**src/rtl/pc_sequencer.sv**
```systemverilog
// rtl/pc_sequencer.sv - fetch-stage PC sequencer with pending-redirect buffering and halt
// Decides PC load enable/value each cycle; redirects seen during an outstanding fetch wait for ihit.
module pc_sequencer #(
  parameter int                WORD_W  = 32,
  parameter logic [WORD_W-1:0] PC_INIT = '0
) (
  input  logic              CLK,
  input  logic              nRST,
  input  logic              ihit,
  input  logic              hz_stall,
  input  logic              br_taken,
  input  logic [WORD_W-1:0] br_target,
  input  logic              jmp_valid,
  input  logic [WORD_W-1:0] jmp_target,
  input  logic              halt_in,
  input  logic [WORD_W-1:0] npc,
  output logic              pc_en,
  output logic [WORD_W-1:0] new_pc,
  output logic              imem_ren,
  output logic              flush_ifid,
  output logic              flush_idex,
  output logic              halted
);

  typedef enum logic [1:0] {RUN, PEND, HALT} state_t;

  state_t            state, state_nx;
  logic [WORD_W-1:0] pend_target, pend_target_nx;
  logic              pend_is_br, pend_is_br_nx;
  logic              redir;
  logic [WORD_W-1:0] redir_target;

  // The branch belongs to the older instruction, so it wins over a same-cycle jump.
  assign redir        = br_taken | jmp_valid;
  assign redir_target = br_taken ? br_target : jmp_target;

  always_comb begin
    state_nx       = state;
    pend_target_nx = pend_target;
    pend_is_br_nx  = pend_is_br;
    pc_en          = 1'b0;
    new_pc         = npc;
    imem_ren       = 1'b1;
    flush_ifid     = 1'b0;
    flush_idex     = 1'b0;
    halted         = 1'b0;
    case (state)
      RUN: begin
        if (halt_in) begin
          state_nx = HALT;
          imem_ren = 1'b0;
          halted   = 1'b1;
        end else if (redir) begin
          flush_ifid = 1'b1;
          flush_idex = br_taken;
          if (ihit) begin
            pc_en  = 1'b1;
            new_pc = redir_target;
          end else begin
            pend_target_nx = redir_target;
            pend_is_br_nx  = br_taken;
            state_nx       = PEND;
          end
        end else begin
          pc_en = ihit & ~hz_stall;
        end
      end
      PEND: begin
        if (halt_in) begin
          state_nx = HALT;
          imem_ren = 1'b0;
          halted   = 1'b1;
        end else begin
          if (br_taken) begin
            pend_target_nx = br_target;
            pend_is_br_nx  = 1'b1;
            flush_ifid     = 1'b1;
            flush_idex     = 1'b1;
          end else if (jmp_valid && !pend_is_br) begin
            pend_target_nx = jmp_target;
          end
          // Fetch returned: load the (possibly just overridden) target and drop the stale instruction.
          if (ihit) begin
            pc_en      = 1'b1;
            new_pc     = pend_target_nx;
            flush_ifid = 1'b1;
            state_nx   = RUN;
          end
        end
      end
      HALT: begin
        imem_ren = 1'b0;
        halted   = 1'b1;
      end
      default: state_nx = RUN;
    endcase
  end

  always_ff @(posedge CLK or negedge nRST) begin
    if (!nRST) begin
      state       <= RUN;
      pend_target <= PC_INIT;
      pend_is_br  <= 1'b0;
    end else begin
      state       <= state_nx;
      pend_target <= pend_target_nx;
      pend_is_br  <= pend_is_br_nx;
    end
  end

endmodule
```
**config.mk**
```make
export PLATFORM = asap7
export DESIGN_NAME = pc_sequencer
export DESIGN_NICKNAME = d
export VERILOG_FILES = /design/src/rtl/pc_sequencer.sv
export SDC_FILE = /design/constraint.sdc
export NUM_CORES = 1
export LEC_CHECK = 0
export BUFFER_PORTS_ARGS = -buffer_cell BUFx4_ASAP7_75t_R
export CAP_MARGIN = 25
export CORE_MARGIN = 1.2
export CORE_UTILIZATION = 40
export CORNER = BC
export DETAILED_ROUTE_END_ITERATION = 16
export MAX_ROUTING_LAYER = M5
export PLACE_DENSITY = 0.68
export SKIP_CTS_REPAIR_TIMING = 1
export SYNTH_ARGS = -nofsm -noshare
export SYNTH_HDL_FRONTEND = slang
export SYNTH_SLANG_ARGS = --single-unit
```
**constraint.sdc**
```tcl
# times in ps, capacitances in fF
create_clock -name CLK -period 200 [get_ports CLK]
set_input_delay 20 -clock CLK [delete_from_list [all_inputs] [get_ports CLK]]
set_output_delay 20 -clock CLK [all_outputs]
set_load 1 [all_outputs]
```
==> results.py <==
metrics = {
    "sta": {
        "rsz0062_at_grt": "true",
        "hold_ws_ps": 0.874,
        "tightest_slew_ps": 76.4,
        "fin_ws_ps": -45.2,
        "maxSlewHeadroom_pct": 76.1,
        "final-hold-violation-count": 0,
        "min_period_ps": 245,
        "slew_viol_final": 0,
        "setup_viol": 33,
        "finClkSkew_ps": 2.23,
        "clock.fmax_mhz": 4080,
        "timing.final.crit_share_pct": 123,
    },
    "routing": {
        "first_pass_iters": 3,
        "wl_per_cell_um": 2.30,
        "wl_mm": 1.77,
        "antenna_left": 0,
        "via_per_inst": 7.66,
        "dr_wl_m3_um": 842,
        "wl_m2_um": 648,
        "num_vias": 5915,
        "wl_m4_um": 194,
        "drcViolationCount": 0,
        "drt_iter0_markers": 186,
    },
    "place": {
        "port_buffers": 139,
        "place_congestion": 0.620,
        "hpwlAfterDp_mm": 1.28,
    },
    "logic_synthesis": {
        "syn-cell-area_um2": 60.4,
        "syn_area_per_cell_um2": 0.118,
        "ys.flop_type": "DFFASRHQNx1",
        "synth_warnings": 1,
        "synthCells": 511,
        "ys_ff_latch": 35,
        "synthDistinctLibCells": 28,
        "yosysSeqAreaShare_pct": 22.0,
        "async_reset_ff_share_pct": 100,
    },
    "cts": {
        "clock_sinks": 35,
        "clkTransAtPathRegs_ps": 17,
        "cts_tree": "built",
        "numCtsBuffers": 5,
        "htreeDepth": 2,
        "cts-root-buf": "BUFx4",
        "cts_buffer_depth": 2,
        "clock_latency_ps": 42,
    },
    "power": {
        "p_leak_nw": 53.9,
        "power_w": 0.000571,
        "peakVddDrop_uv": 2480,
        "power_density_nw_per_um2": 7060,
    },
    "floorplanning": {
        "die_h_um": 14.7,
        "start_util_pct": 41.7,
        "die-area_um2": 216,
        "rows": 44,
        "ios": 140,
        "dieWidth_um": 14.7,
        "core_um2": 145,
    },
    "grt": {
        "grt_pass1_vias": 5513,
        "grt_pass1_wl_mm": 2.67,
        "overflow": 0,
        "grtUsageTotal_pct": 12.4,
        "grt_start_max_net_pins": 36,
    },
    "critical_path": {
        "worstSetupPathType": "reg2out",
        "critPathSlowestCell": "DFFASRHQNx1",
        "slowest_delay_ps": 53,
        "path_max_fanout": 5,
        "cp_common_cell": "BUFx6f",
        "cp_num_buf_inv": 3,
        "endpoint_kind": "primary output",
        "cp_top_family": "flip-flops",
        "arrival_ps": 225,
        "path_cells": "BUFx6f > BUFx6f > AND3x1 > OR3x1 > AO221x1 > OA211x2 > BUFx6f",
        "cp.required_ps": 180,
        "start_kind": "register",
    },
    "finish": {
        "drive_above_1_share_pct": 47.5,
        "area.growth.synth_to_final_pct": 33.9,
        "layout.nets": 786,
        "fillers": 763,
        "n_antenna_cell": 0,
    },
    "outcome": {
        "status": "finished, violations left",
        "failed_checks": "setup timing",
    },
    "min_path": {
        "worstHoldPathType": "in2async",
    },
    "run": {
        "drv_cap": 0,
    },
}
## cell families after synthesis
family	synth area share (%)
AOI/OAI and AO/OA	43.7
and+or+nand+nor	22.2
buffers and inverters	12.1
DFF	22.0
other	0.0724
## cell usage in the layout, fill, tap and decap left out, drive strengths merged
cell type    n
OR3         36
AND2        44
AND3        61
AND4         2
OA21        30
INV         38
OR2          1
OA31         4
OA211       34
OAI21        4
NOR2         2
OAI22        1
AO21        70
DFFASRHQN   35
TIEHI       35
NAND2        5
AOI21       28
BUF        194
AO22        28
AO221       32
## flip-flops by register name (all words and copies together) (netlist names)
signal	cells
pend_target	32
state	2
pend_is_br	1
## area by class of cell
| cell class | instances | area (um2) | share of cell area (%) |
|---|---|---|---|
| tie | 35 | 1.53 | 1.89 |
| clock buffer | 6 | 0.583 | 0.721 |
| inverter | 36 | 1.62 | 2.00 |
| timing repair buffer | 188 | 21.1 | 26.0 |
| multi-input combinational | 382 | 40.1 | 49.6 |
| clock inverter | 2 | 0.146 | 0.180 |
| tap | 88 | 2.57 | 3.17 |
| sequential | 35 | 13.3 | 16.4 |
## routing by layer
metal	vias to the layer above	global-route usage [%]	part of all wire, %
M7	-	-	0
M6	0	-	0
M5	0	3.69	4.9
M4	82	2.24	11
M3	475	19.5	47
M2	3148	21.0	37
M1	2210	-	-
## cell usage after synthesis, types with 8 or more instances
cell         instances  area share, %
AND3x1              60            8.7
BUFx6f               8            1.9
BUFx2               33            4.0
OA211x2             34            6.6
AOI21x1             28            5.4
AO221x1             22            5.3
AO221x2             10            2.7
OR3x1               36            5.2
OA21x2              30            5.1
AO21x1              70             10
AO22x1              28            6.1
DFFASRHQNx1         35             22
BUFx3               11            1.6
AND2x2              44            6.4
INVx1               33            2.4
## stage by stage
stage | setup WS (ps) | TNS, ps | std cells | util (%) | cell area (um2)
3_3_place_gp | 3.96 | 0 | 750 | 53.1 | 77.0
6_report | -45.2 | -1284 | 772 | 55.8 | 80.9
2_1_floorplan | 24.6 | 0 | 545 | - | 61.9
3_5_place_dp | 2.97 | 0 | 750 | 53.1 | 77.0
4_1_cts | -45.4 | -1364 | 758 | 53.6 | 77.7
5_1_grt | -52.5 | -1518 | 772 | 55.8 | 80.9
## worst reg2reg max path: stages (launching register included)
cell         delay [ps]
DFFASRHQNx1          47
BUFx6f               21
BUFx3                22
NAND2x1              20
BUFx4f               29
AO22x1               27
OA21x2               16
## final timing paths
| kind | start | endpoint | slack (ps) | cells past startpoint |
|---|---|---|---|---|
| hold reg to reg | state[1] | state[1] | 59 | 2 |
| min in group CLK | ihit | state[0] | 10 | 3 |
| setup reg to reg | state[1] | pend_target[11] | 6 | 6 |
| hold / removal | nRST | pend_target[23] | 0.9 | 2 |
| max in group asynchronous | nRST | pend_target[25] | 163 | 3 |
| setup / recovery | pend_is_br | new_pc[24] | -45 | 7 |
## power breakdown
part | internal (W) | leakage [nW] | total, W | switching (W)
Clock | 0.0000715 | 0.522 | 0.000168 | 0.0000963
Combinational | 0.000154 | 49.9 | 0.000257 | 0.000104
Sequential | 0.000146 | 3.53 | 0.000146 | 0
Total | 0.000371 | 53.9 | 0.000571 | 0.000200
Power figures use the tool's default switching activity.
